[config.mk]
export PLATFORM = asap7
export DESIGN_NAME = alu_mdu
export DESIGN_NICKNAME = d
export VERILOG_FILES = /design/src/rtl/alu_mdu.sv
export SDC_FILE = /design/constraint.sdc
export NUM_CORES = 1
export LEC_CHECK = 0
export BUFFER_PORTS_ARGS = -buffer_cell BUFx2_ASAP7_75t_R
export CAP_MARGIN = 20
export CORE_ASPECT_RATIO = 2
export CORE_MARGIN = 1.5
export CORE_UTILIZATION = 51
export CORNER = TC
export CTS_CLUSTER_DIAMETER = 50
export DETAILED_ROUTE_END_ITERATION = 10
export PLACE_DENSITY = 0.8
export SETUP_SLACK_MARGIN = 30.0
export SLEW_MARGIN = 20
export SYNTH_ARGS = -nofsm -noshare
export SYNTH_HDL_FRONTEND = slang
export SYNTH_SLANG_ARGS = --single-unit
[constraint.sdc]
# times in ps, capacitances in fF
create_clock -name clk -period 1320 [get_ports clk]
set_input_delay 0 -clock clk [delete_from_list [all_inputs] [get_ports clk]]
set_output_delay 0 -clock clk [all_outputs]
set_load 2 [all_outputs]
[src/rtl/alu_mdu.sv]
// Execute-stage ALU with an iterative multiply/divide unit that writes HI/LO.
// Build option: define ALU_MDU_DIV_EN to include the restoring divider.
module alu_mdu #(
    parameter int WIDTH = 32,
    parameter int CNTW  = 6
) (
    input  logic             clk,
    input  logic             reset,
    input  logic [WIDTH-1:0] a,
    input  logic [WIDTH-1:0] b,
    input  logic [3:0]       af,
    input  logic             i,
    output logic [WIDTH-1:0] alures,
    output logic             ovfalu,
    input  logic             md_start,
    input  logic [1:0]       md_op,
    input  logic             mthi,
    input  logic             mtlo,
    output logic             busy,
    output logic             done,
    output logic [WIDTH-1:0] hi,
    output logic [WIDTH-1:0] lo,
    output logic             md_err
);

    typedef enum logic [1:0] {IDLE, CALC, FIX} state_t;

    localparam logic [CNTW-1:0] LAST = CNTW'(WIDTH - 1);

    // ---------------- single-cycle ALU ----------------
    logic [WIDTH-1:0] addsub;
    logic             add_ovf;

    always_comb begin
        addsub  = af[1] ? a - b : a + b;
        add_ovf = (af[1] ? (a[WIDTH-1] != b[WIDTH-1]) : (a[WIDTH-1] == b[WIDTH-1]))
                  && (addsub[WIDTH-1] != a[WIDTH-1]);
        case (af)
            4'b0000, 4'b0001,
            4'b0010, 4'b0011: alures = addsub;
            4'b0100:          alures = a & b;
            4'b0101:          alures = a | b;
            4'b0110:          alures = a ^ b;
            4'b0111:          alures = i ? {b[WIDTH/2-1:0], {(WIDTH/2){1'b0}}} : ~(a | b);
            4'b1010:          alures = {{(WIDTH-1){1'b0}}, $signed(a) < $signed(b)};
            4'b1011:          alures = {{(WIDTH-1){1'b0}}, a < b};
            default:          alures = '0;
        endcase
        ovfalu = add_ovf & ~af[0] & ~af[3] & ~af[2];
    end

    // ---------------- MDU datapath ----------------
    state_t             state;
    logic [CNTW-1:0]    cnt;
    logic [2*WIDTH-1:0] prod;      // mult: {partial, multiplier}; div: {remainder, quotient}
    logic [WIDTH-1:0]   opnd;      // multiplicand or divisor magnitude
    logic               is_div;
    logic               neg_q;

    logic               sgn;
    logic [WIDTH-1:0]   mag_a, mag_b;
    logic [WIDTH:0]     mul_sum;
    logic [2*WIDTH-1:0] mul_next, mul_res;

    always_comb begin
        sgn      = ~md_op[0];
        mag_a    = (sgn && a[WIDTH-1]) ? -a : a;
        mag_b    = (sgn && b[WIDTH-1]) ? -b : b;
        mul_sum  = {1'b0, prod[2*WIDTH-1:WIDTH]} + (prod[0] ? {1'b0, opnd} : '0);
        mul_next = {mul_sum, prod[WIDTH-1:1]};
        mul_res  = neg_q ? -prod : prod;
    end

`ifdef ALU_MDU_DIV_EN
    logic               neg_r;
    logic               dz;
    logic [WIDTH:0]     div_shift;
    logic               div_ge;
    logic [WIDTH-1:0]   div_diff, div_hi, div_lo;
    logic [2*WIDTH-1:0] div_next;

    always_comb begin
        div_shift = {prod[2*WIDTH-1:WIDTH], prod[WIDTH-1]};
        div_ge    = div_shift >= {1'b0, opnd};
        // Once the trial fits, the true difference is below 2**WIDTH, so modular subtraction is exact.
        div_diff  = div_shift[WIDTH-1:0] - opnd;
        div_next  = div_ge ? {div_diff, prod[WIDTH-2:0], 1'b1}
                           : {div_shift[WIDTH-1:0], prod[WIDTH-2:0], 1'b0};
        div_hi    = neg_r ? -prod[2*WIDTH-1:WIDTH] : prod[2*WIDTH-1:WIDTH];
        div_lo    = dz ? '1 : (neg_q ? -prod[WIDTH-1:0] : prod[WIDTH-1:0]);
    end
`endif

    // NOTE: all state here is updated with non-blocking assignments so every
    // register samples the pre-edge values regardless of statement order.
    always_ff @(posedge clk) begin
        if (reset) begin
            state  <= IDLE;
            cnt    <= '0;
            prod   <= '0;
            opnd   <= '0;
            is_div <= 1'b0;
            neg_q  <= 1'b0;
            busy   <= 1'b0;
            done   <= 1'b0;
            hi     <= '0;
            lo     <= '0;
            md_err <= 1'b0;
`ifdef ALU_MDU_DIV_EN
            neg_r  <= 1'b0;
            dz     <= 1'b0;
`endif
        end else begin
            done <= 1'b0;
            case (state)
                IDLE: begin
                    if (mthi) hi <= a;
                    if (mtlo) lo <= a;
                    if (md_start) begin
                        state  <= CALC;
                        busy   <= 1'b1;
                        cnt    <= '0;
                        md_err <= 1'b0;
                        is_div <= md_op[1];
                        neg_q  <= sgn & (a[WIDTH-1] ^ b[WIDTH-1]);
`ifdef ALU_MDU_DIV_EN
                        neg_r  <= sgn & a[WIDTH-1];
                        dz     <= (b == '0);
`endif
                        if (md_op[1]) begin
                            prod <= {{WIDTH{1'b0}}, mag_a};
                            opnd <= mag_b;
                        end else begin
                            prod <= {{WIDTH{1'b0}}, mag_b};
                            opnd <= mag_a;
                        end
                    end
                end
                CALC: begin
`ifdef ALU_MDU_DIV_EN
                    prod <= is_div ? div_next : mul_next;
`else
                    if (!is_div) prod <= mul_next;
`endif
                    cnt <= cnt + 1'b1;
                    if (cnt == LAST) state <= FIX;
                end
                FIX: begin
                    state <= IDLE;
                    busy  <= 1'b0;
                    done  <= 1'b1;
                    if (is_div) begin
`ifdef ALU_MDU_DIV_EN
                        hi     <= div_hi;
                        lo     <= div_lo;
                        md_err <= dz;
`else
                        hi     <= '0;
                        lo     <= '0;
                        md_err <= 1'b1;
`endif
                    end else begin
                        {hi, lo} <= mul_res;
                    end
                end
                default: state <= IDLE;
            endcase
        end
    end

endmodule

# Word-level counts from Yosys, hierarchy flattened
# Index checks and enable logic that the tools add are counted.
# totals
elab_cells	100
input_bits	76
output_inout_bits	100
reg_bits	173
# classes
reduce_logical	16
order_cmp	2
muxes	30
n_bitwise	13
add_sub_neg	7
eq_ne	21
# op_table
operator	n
two-way mux 32 bit	11
case mux 32 bit (7 select lines)	1
two-way mux 64 bit	3
case mux 32 bit (2 select lines)	2
case mux 64 bit (2 select lines)	1
less-than comparator 32 bit	2
negation 32 bit	2
negation 64 bit	1
adder 32 x 32 -> 33 bit	1
adder 32 bit	1
AND 32 bit	1
inverter 32 bit	1
bitwise OR 32 bit	1
subtractor 32 bit	1
XOR 32 bit	1
equality test 4 x 3 -> 1 bit, second input constant	4
!= test 2 bit, second input constant	6
case mux 6 bit (2 select lines)	1
AND reduction 2 bit	6
equality test 4 x 2 -> 1 bit, second input constant	2
equality test 4 bit, second input constant	2
adder 6 x 1 -> 6 bit, second input constant	1
equality test 6 x 5 -> 1 bit, second input constant	1
two-way mux 6 bit	1
other kinds (18)	35

# Logic depth before layout (Yosys ltp)
# Gate-level depths: netlist of the first run.
# logic_depth
ltp_word	7
ltp_mapped	17
depth_no_buf	12

# Worst setup path before layout of the first run
# No wires, ideal clock.
# synth_timing
path_kind	reg-to-reg
from	register prod[0]
to	register prod[61]
t_arrival_ps	609.1
period_less_slack_ps	629.5
setup_ps	20.4
path_buffers	5
path_stages_with_launch	18
path_slack_ps	690.5
t_required_ps	1299.6
path_cell_list	DFFHQNx1 > BUFx2 > BUFx2 > BUFx2 > BUFx2 > BUFx2 > OR3x1 > INVx1 > FAx1 > OA21x2 > OR3x1 > AO33x2 > AO211x2 > OA211x2 > OR4x1 > AO21x1 > NAND2x1 > AO221x1
# synth_via
elab_chain_len	4
# synth_lines
element	line	text
from (decl)	55	logic [2*WIDTH-1:0] prod;
from (signal assigned)	131	prod <= {{WIDTH{1'b0}}, mag_a};
from (signal assigned)	134	prod <= {{WIDTH{1'b0}}, mag_b};
from (signal assigned)	143	if (!is_div) prod <= mul_next;
two-way mux 32 bit	69	mul_sum = {1'b0, prod[2*WIDTH-1:WIDTH]} + (prod[0] ? {1'b0, opnd} : '0);
adder 32 x 32 -> 33 bit	69	
two-way mux 64 bit	143	
case mux 64 bit (2 select lines)	115	case (state)
# No other way between the ends. The select of a mux whose other input is x is not followed.
# A chain may end at the register's enable or synchronous reset.

# Worst setup path in the final report of the first run
# layout_timing
from	register state[1]
to	register prod[4]
# layout_via
elab_chain_len	3
word_cells_on_any_way	7
classes_between	3 x eq/ne; 1 x mux; 3 x reduce/logical
# layout_lines
element	line	text
from (decl)	53	state_t state;
from (signal assigned)	98	state <= IDLE;
from (signal assigned)	120	state <= CALC;
from (signal assigned)	146	if (cnt == LAST) state <= FIX;
equality test 2 x 1 -> 1 bit or zero test 2 bit (tied branches)	115	
!= test 2 bit (no source line) or nonzero test 2 bit (tied branches)	n/a	
AND reduction 3 bit (no source line)	n/a	
# Parallel ways exist; a longest one is shown, timed or not.

==> flow_summary.json, run 1 <==
{
  "status": "finished clean",
  "cp-startpoint": "state[1]",
  "wl_per_cell_um": 3.40,
  "ys_seq_area_share_pct": 16.7,
  "viasPerCell": 9.22,
  "powerDensity_mw_per_mm2": 1800,
  "finalSetupViolations": 0,
  "gr-usage-all-layers_pct": 15.1,
  "hpwl_mm": 7.81,
  "cp.arrival_ps": 729,
  "required_ps": 1407,
  "slew_violations": 0,
  "drc_errors": 0,
  "initial_core_util_pct": 51.4,
  "n_fill_cell": 2990,
  "end_kind": "flop",
  "insertion_delay_ps": 92,
  "final.setup.worst_slack_ps": 678,
  "synthArstFlopShare_pct": 0,
  "finish.utilization_pct": 53.9,
  "yosysMostFrequentCell": "BUFx2",
  "synth-warning-count": 1,
  "drive_above_1_share_pct": 43.0,
  "whs_ps": 3.00,
  "crit_end": "prod[4]",
  "routed_wl_mm": 9.91,
  "cts_sinks": 173,
  "r2r-start": "state[1]",
  "hold_viol": 0,
  "die_w_um": 20.2,
  "setup_tns_ps": 0,
  "critical_path_class": "flop to flop",
  "portBuffers": 175,
  "max_freq_mhz": 1560,
  "cts_setup_buffers": 0,
  "synthCells": 2619,
  "p_leak_uw": 0.273,
  "post-route-period-util_pct": 48.6,
  "rows": 127,
  "cts.path.max_buffers": 3,
  "avgSynthCellArea_um2": 0.116,
  "synth_commonest_cells": "BUFx2, AO21x1, AND2x2",
  "drt_iter0_drc": 839,
  "cts-root-buf": "BUFx8",
  "critPathMaxFanout": 23,
  "clkSlewWorstSetupHoldPaths_ps": 16,
  "core_area_um2": 589,
  "finClkSkew_ps": 8.60,
  "diodes": 0,
  "tightest_slew_ps": 255,
  "grt_pass1_wl_mm": 14.1,
  "vias": 26900,
  "nets": 2734,
  "r2r_cells": 8,
  "grt_pass1_vias": 24400,
  "ant_nets": 0,
  "ir_drop_mv": 0.956,
  "synth_top_cell_by_area": "DFFHQNx1",
  "drv_cap": 0,
  "worstHoldPathType": "input port to flop",
  "tritoncts": "done",
  "grt_overflow": 0,
  "min_period_ps": 642,
  "dieHeight_um": 37.5,
  "drtPass1Iterations": 6,
  "synth-seq-cells": 173,
  "holdBufCountCts": 67,
  "relSlewSlack_pct": 20.4,
  "r2r_slack_ps": 678,
  "critPathLaunchType": "flop",
  "place_congestion": 0.681,
  "cts_resized": 0,
  "rsz0062_at_grt": "false",
  "synthTopCellsByArea": "DFFHQNx1, XNOR2x2, AO21x1",
  "h-tree-depth": 4,
  "io_pins": 176,
  "netlist.area_leader.share_pct": 16.7,
  "cts_buffers": 25,
  "rr_endpoint": "prod[4]",
  "synth_fp_nets": 2698,
  "die_area_um2": 758,
  "syn_area_um2": 303,
  "synth-main-ff-cell": "DFFHQNx1",
  "area.growth.synth_to_final_pct": 4.77,
  "grt_start_max_net_pins": 73,
  "netlist-cell-type-count": 40,
  "post-place-ws_ps": 691
}
[how the worst min path moves through the flow]
stage | start | endpoint | cells after the start
floorplan | md_op[0] | neg_q | 3
finish | reset | prod[0] | 4
CTS | a[3] | opnd[3] | 4
global placement | md_op[0] | neg_q | 4
global route | b[28] | opnd[28] | 5
detailed placement | md_op[0] | neg_q | 4
[power by group]
part / switching, uW / internal (uW) / total, uW
Clock: 61.0 / 90.6 / 152
Sequential: 17.6 / 171 / 188
Combinational: 121 / 109 / 230
Total: 199 / 371 / 570
[worst max-delay path, stage by stage (launching register included)]
cell and delay, ps:
DFFHQNx1 97, INVx1 67, OR3x1 125, NAND2x1 159
BUFx3 72, OA222x2 43, OA21x2 24, NOR2x1 10
BUFx2 27
[cell type report]
type / instances / area, um^2 / share of cell area (%)
clock buffers: 27 / 5.86 / 1.85
well taps: 254 / 7.41 / 2.33
repair buffers: 260 / 19.2 / 6.06
inverters: 178 / 7.80 / 2.46
multi-input cells: 2017 / 226 / 71.3
flip-flops and latches: 173 / 50.5 / 15.9
clock inverters: 3 / 0.219 / 0.0689
[state kept, by name (all words and copies together) (netlist names)]
signal  flops
prod       64
hi         32
lo         32
opnd       32
cnt         6
state       2
busy        1
done        1
is_div      1
md_err      1
neg_q       1
[routing by layer]
layer / up-vias / global-route usage [%] / routed length [um]
M1: 9468 / - / -
M2: 14400 / 24.0 / 2410
M3: 2402 / 35.2 / 5360
M4: 578 / 2.63 / 990
M5: 18 / 10.6 / 1090
M6: 10 / 0.00824 / 10
M7: - / 0.624 / 44
[kinds of logic (layout without fill, tap and decap cells)]
| kind of cell | after synthesis | in the layout | synth area share, % |
|---|---|---|---|
| compound gates | 859 | 859 | 33.7 |
| xor+xnor | 238 | 238 | 12.6 |
| fa+ha+maj | 59 | 59 | 2.63 |
| buf+inv | 429 | 468 | 8.62 |
| flops | 173 | 173 | 16.7 |
| simple gates | 861 | 861 | 25.7 |
[cells in the final DEF (no fill, tap or decap), types with 17 or more instances in the layout]
| cell | netlist | final |
|---|---|---|
| AND2x2 | 190 | 190 |
| AND3x1 | 107 | 107 |
| AND4x1 | 44 | 44 |
| AO21x1 | 235 | 235 |
| AO221x1 | 93 | 93 |
| AO32x1 | 66 | 66 |
| AOI211x1 | 36 | 36 |
| AOI21x1 | 35 | 35 |
| BUFx2 | 249 | 241 |
| BUFx3 | 2 | 19 |
| BUFx8 | 0 | 17 |
| DFFHQNx1 | 173 | 171 |
| INVx1 | 178 | 177 |
| MAJx2 | 56 | 56 |
| NAND2x1 | 135 | 135 |
| NOR2x1 | 131 | 131 |
| OA211x2 | 112 | 112 |
| OA21x2 | 116 | 116 |
| OAI21x1 | 71 | 71 |
| OR2x2 | 82 | 82 |
| OR3x1 | 106 | 106 |
| OR4x1 | 29 | 29 |
| XNOR2x2 | 181 | 181 |
| XOR2x2 | 56 | 56 |
[through the flow]
stage | area [um^2] | std cells | power [uW]
final | 317 | 2912 | 570
after global routing | 317 | 2912 | 580
after CTS | 317 | 2912 | 565
after detailed placement | 306 | 2815 | 415
after global placement | 306 | 2815 | 412
after floorplan | 303 | 2619 | 377
(Power assumes the default switching activity.)
==> inputs of run 2 (changes only) <==
--- a/config.mk
+++ b/config.mk
@@ -13,7 +13,7 @@
 export CORNER = TC
 export CTS_CLUSTER_DIAMETER = 50
 export DETAILED_ROUTE_END_ITERATION = 10
-export PLACE_DENSITY = 0.8
+export PLACE_DENSITY = 0.83
 export SETUP_SLACK_MARGIN = 30.0
 export SLEW_MARGIN = 20
 export SYNTH_ARGS = -nofsm -noshare
==> constraint.sdc (replaced) <==
# times in ps, capacitances in fF
create_clock -name clk -period 535 [get_ports clk]
set_input_delay 0 -clock clk [delete_from_list [all_inputs] [get_ports clk]]
set_output_delay 0 -clock clk [all_outputs]
set_load 2 [all_outputs]
==> run 2 against run 1 <==
Effect of this change: wire length shrank 0.11%; cell area grew 0.95%; final cell count grew 0.72%; utilization grew 0.51 points; largest cell class unchanged; non-clock buffer count grew 18; critical endpoint is now hi[24]; worst hold slack gained 1.6 ps; clock skew shrank 1.2 ps; worst setup slack lost 640 ps.
==> flow_summary.json, run 2 (same netlist as run 1, synthesis figures left out) <==
{
  "status": "finished clean",
  "setup_tns_ps": 0,
  "drive_above_1_share_pct": 43.4,
  "relSlewSlack_pct": 32.8,
  "powerDensity_mw_per_mm2": 4540,
  "area.growth.synth_to_final_pct": 5.76,
  "dp.cells": 2839,
  "p_comb_share_pct": 39.6,
  "layout_commonest_cell": "AO21x1",
  "h-tree-depth": 4,
  "path_depth": 9,
  "largest_register_ffs": 64,
  "routed_wl_mm": 9.90,
  "min_period_ps": 496,
  "drtPass1Iterations": 5,
  "cp-startpoint": "prod[2]",
  "power_frac_seq_pct": 31.6,
  "tightest_slew_ps": 215,
  "cp_slowest_cell": "DFFHQNx1",
  "die_w_um": 20.2,
  "grt_overflow": 0,
  "p_leak_uw": 0.279,
  "post-route-period-util_pct": 92.6,
  "grt_pass1_wl_mm": 14.2,
  "cts-root-buf": "BUFx8",
  "initial_core_util_pct": 51.4,
  "dieHeight_um": 37.5,
  "die_area_um2": 758,
  "hold_viol": 0,
  "final_cell_mix": "AO21x1, BUFx2, AND2x2, XNOR2x2, INVx1",
  "ant_nets": 0,
  "vias": 27000,
  "max_stage_delay_ps": 74,
  "r2r_slack_ps": 39,
  "p_int_uw": 954,
  "rows": 127,
  "power_frac_clock_pct": 28.9,
  "drt_iter0_drc": 755,
  "grt_start_max_net_pins": 94,
  "gr-usage-all-layers_pct": 15.2,
  "end_kind": "flop",
  "cts.path.max_buffers": 3,
  "portBuffers": 175,
  "viasPerCell": 9.20,
  "finalSetupViolations": 0,
  "drv_cap": 0,
  "layout.cells.non_filler": 2933,
  "cts_sinks": 173,
  "grt_pass1_vias": 24700,
  "p_sw_uw": 501,
  "p_sw_share_pct": 34.4,
  "core_area_um2": 589,
  "clkSlewWorstSetupHoldPaths_ps": 17,
  "max_freq_mhz": 2020,
  "rsz0062_at_grt": "false",
  "finClkSkew_ps": 7.40,
  "tritoncts": "done",
  "ir_drop_mv": 2.08,
  "drc_errors": 0,
  "cp.arrival_ps": 576,
  "worstHoldPathType": "input port to flop",
  "hold_path_depth": 5,
  "cts_buffers": 25,
  "slew_violations": 0,
  "top_register": "prod",
  "rr_endpoint": "hi[24]",
  "r2r_cells": 9,
  "critPathLaunchType": "flop",
  "critPathMaxFanout": 9,
  "nets": 2752,
  "wl_per_cell_um": 3.37,
  "critical_path_class": "flop to flop",
  "diodes": 0,
  "required_ps": 615,
  "cts_resized": 0,
  "worstPathCellList": "AND5x1 -> AND5x1 -> AND3x1 -> AND4x1 -> AND3x1 -> AO21x1 -> XOR2x2 -> AO221x1 -> OA211x2",
  "cp_num_buf_inv": 0,
  "hpwl_mm": 7.87,
  "crit_family": "simple AND/OR/NAND/NOR gates",
  "crit_end": "hi[24]",
  "insertion_delay_ps": 91,
  "place_congestion": 0.687,
  "r2r-start": "prod[2]",
  "io_pins": 176
}
## run 2: worst min-delay path by stage
stage               endpoint  slack [ps]     start
finish               prod[3]           5     b[31]
global route         prod[3]           2     b[31]
CTS                   hi[29]        0.05     a[29]
detailed placement     hi[0]          49     reset
global placement       hi[0]          48     reset
floorplan              neg_q          25  md_op[0]
## run 2: per-layer routing
metal  vias to the layer above  wire [um]  track usage [%]
M7                           -        127             1.65
M3                        2554       5150             34.3
M6                          22         10           0.0247
M4                         638       1120             2.88
M2                       14200       2290             23.9
M5                          28       1200             11.4
M1                        9507          -                -
## run 2: area by class of cell
class	instances	area [um^2]
Fill cell	2943	269
Multi-Input combinational cell	2017	226
Sequential cell	173	50.5
Timing Repair Buffer	278	21.3
Inverter	178	7.80
Tap cell	254	7.41
Clock buffer	29	6.74
Clock inverter	4	0.321
## run 2: worst register-to-register path, delay by kind of cell (launching register included)
| kind | cells | stage delay (ps) |
|---|---|---|
| and+or+nand+nor | 5 | 289 |
| xor gates and xnor gates | 1 | 29 |
| AOI/OAI and AO/OA | 3 | 95 |
| DFF | 1 | 74 |
## run 2: repair_timing
item	CTS	global route
endpoints found under the setup margin	0	2
hold buffers	60	0
setup buffers	0	1
hold endpoints to repair	76	0
## run 2: power groups by stage
stage                     clock network [uW]  registers, uW  logic [uW]
after global placement                     0            471         550
after detailed placement                   0            472         556
after global routing                     431            460         591
after CTS                                418            459         567
final                                    420            459         576
after floorplan                            0            453         481
## run 2: through the flow
| stage | util, % | hold WS [ps] | instance area, um^2 | setup slack, ps | power [uW] |
|---|---|---|---|---|---|
| 2_1_floorplan | - | 25.3 | 304 | 0.758 | 935 |
| 3_3_place_gp | 52.4 | 48.3 | 309 | 47.9 | 1020 |
| 3_5_place_dp | 52.4 | 48.8 | 309 | 47.3 | 1030 |
| 4_1_cts | 54.4 | 0.0520 | 320 | 41.8 | 1440 |
| 5_1_grt | 54.4 | 1.88 | 320 | 36.5 | 1480 |
| 6_report | 54.4 | 4.60 | 320 | 39.5 | 1460 |
==> inputs of run 3 (changes only) <==
--- a/config.mk
+++ b/config.mk
@@ -5,6 +5,7 @@
 export SDC_FILE = /design/constraint.sdc
 export NUM_CORES = 1
 export LEC_CHECK = 0
+export ABC_AREA = 1
 export BUFFER_PORTS_ARGS = -buffer_cell BUFx2_ASAP7_75t_R
 export CAP_MARGIN = 20
 export CORE_ASPECT_RATIO = 2
==> run 3 against run 2 <==
Effect of this change: wire length is 2.2% higher; power is 2.4% higher; first-iteration DRC count is 20% lower; clock power is 3% lower; critical endpoint is now prod[59]; synthesized area is 7.3% higher.
==> flow_summary.json, run 3 <==
{
  "status": "finished clean",
  "tritoncts": "done",
  "rows": 131,
  "die_area_um2": 807,
  "p_comb_share_pct": 42.5,
  "end_kind": "flop",
  "nets": 3402,
  "wl_per_cell_um": 2.82,
  "max_stage_delay_ps": 63,
  "hold_viol": 0,
  "critPathMaxFanout": 47,
  "p_sw_uw": 566,
  "synth_commonest_cells": "INVx1, AO21x1, NAND2x1",
  "cts_sinks": 173,
  "area.growth.synth_to_final_pct": 8.85,
  "diodes": 0,
  "critical_path_class": "flop to flop",
  "relSlewSlack_pct": 30.1,
  "synth_top_cell_by_area": "DFFHQNx1",
  "tightest_slew_ps": 224,
  "synthArstFlopShare_pct": 0,
  "holdBufCountCts": 139,
  "largest_register_ffs": 64,
  "seq_area_um2": 50.5,
  "final.setup.worst_slack_ps": 89.7,
  "synthTopCellsByArea": "DFFHQNx1, AOI21x1, AO21x1",
  "ir_drop_mv": 2.36,
  "ys_seq_area_share_pct": 15.5,
  "cts-root-buf": "BUFx8",
  "dieHeight_um": 38.7,
  "drive_above_1_share_pct": 29.9,
  "cts.path.max_buffers": 3,
  "cp.arrival_ps": 528,
  "hpwl_mm": 8.45,
  "min_period_ps": 445,
  "viasPerCell": 7.99,
  "h-tree-depth": 4,
  "synthCells": 3096,
  "slew_violations": 0,
  "netlist-cell-type-count": 49,
  "finalSetupViolations": 0,
  "initial_core_util_pct": 51.5,
  "max_freq_mhz": 2250,
  "p_int_uw": 925,
  "drc_errors": 0,
  "cts_resized": 0,
  "worstPathCellList": "BUFx3 -> OR3x1 -> NAND2x1 -> NOR2x1 -> NAND2x2 -> INVx2 -> AND2x2 -> AOI21x1 -> OAI21x1 -> OR2x2 -> NAND2x1 -> AOI21x1 -> BUFx2",
  "layout.cells.non_filler": 3591,
  "drtPass1Iterations": 4,
  "clkSlewWorstSetupHoldPaths_ps": 22,
  "rsz0062_at_grt": "false",
  "multi_input_area_um2": 243,
  "cts_buffers": 25,
  "insertion_delay_ps": 91,
  "setup_tns_ps": 0,
  "power_frac_seq_pct": 30.2,
  "cts_setup_buffers": 0,
  "drt_iter0_drc": 604,
  "n_fill_cell": 3299,
  "synth-main-ff-cell": "DFFHQNx1",
  "p_leak_uw": 0.306,
  "core_area_um2": 630,
  "grt_overflow": 0,
  "dp.cells": 3419,
  "post-route-period-util_pct": 83.2,
  "netlist.area_leader.share_pct": 15.5,
  "grt_start_max_net_pins": 72,
  "place_congestion": 0.650,
  "synth_fp_nets": 3175,
  "portBuffers": 175,
  "yosysMostFrequentCell": "INVx1",
  "synth-warning-count": 1,
  "grt_pass1_vias": 27000,
  "routed_wl_mm": 10.1,
  "vias": 28700,
  "required_ps": 617,
  "finClkSkew_ps": 9.26,
  "die_w_um": 20.8,
  "drv_cap": 0,
  "p_sw_share_pct": 37.9,
  "cp_slowest_cell": "DFFHQNx2",
  "powerDensity_mw_per_mm2": 4220,
  "critPathLaunchType": "flop",
  "gr-usage-all-layers_pct": 14.8,
  "synth-seq-cells": 173,
  "final_cell_mix": "INVx1, BUFx2, AO21x1, NAND2x1, NOR2x1",
  "io_pins": 176,
  "ant_nets": 0,
  "post-place-ws_ps": 111,
  "layout_commonest_cell": "INVx1",
  "avgSynthCellArea_um2": 0.105,
  "grt_pass1_wl_mm": 14.8,
  "power_frac_clock_pct": 27.3,
  "top_register": "prod",
  "worstHoldPathType": "input port to flop",
  "syn_area_um2": 325
}
run 3: kinds of logic (layout without fill, tap and decap cells):
kind of cell,count (synthesis),after routing,share of synthesized area (%)
AO/OA/AOI/OAI,1122,1122,38.0
buffers and inverters,598,831,9.82
adder cells (fa/ha/maj),4,4,0.229
flip-flops,173,173,15.5
XOR/XNOR,91,91,4.50
AND/OR/NAND/NOR,1108,1108,31.9
run 3: final timing paths:
| kind | startpoint | end | slack, ps | cells past startpoint |
|---|---|---|---|---|
| setup / recovery | prod[0] | prod[59] | 90 | 13 |
| hold / removal | a[4] | lo[4] | 5 | 5 |
| setup reg to reg | prod[0] | prod[59] | 90 | 13 |
| hold reg to reg | lo[3] | lo[3] | 62 | 1 |
run 3: layout make-up:
class	instances	share of cell area [%]
multi-input cells	2325	68.6
clock buffers	31	1.87
inverters	444	5.55
repair buffers	354	7.54
well taps	262	2.16
flip-flops and latches	173	14.3
clock inverters	2	0.0412
run 3: power by group through the flow:
stage          combinational, uW  sequential [uW]  clock (uW)
6_report                     634              451         406
5_1_grt                      654              452         417
4_1_cts                      625              451         404
3_5_place_dp                 604              463           0
3_3_place_gp                 600              463           0
2_1_floorplan                509              454           0
run 3: stage by stage:
step / total power [uW] / cell area [um^2] / util [%] / hold WS [ps]
5_1_grt: 1520 / 354 / 56.1 / 3.56
6_report: 1490 / 354 / 56.1 / 5.35
4_1_cts: 1480 / 354 / 56.1 / 0.248
2_1_floorplan: 964 / 325 / - / 23.2
3_3_place_gp: 1060 / 337 / 53.4 / 38.3
3_5_place_dp: 1070 / 337 / 53.4 / 39.2
run 3: critical path: cells and delay by family, from the launching register on:
| family | cells | cell delay (ps) |
|---|---|---|
| simple gates | 7 | 213 |
| buf+inv | 3 | 89 |
| flops | 1 | 63 |
| compound gates | 3 | 42 |
run 3: layer usage:
layer	GRT usage (%)	up-vias	routed length, um
M7	0.613	-	49
M6	0.00772	6	6
M5	10.6	10	1140
M4	2.11	506	968
M3	34.5	2185	5430
M2	24.0	15200	2520
M1	-	10700	-
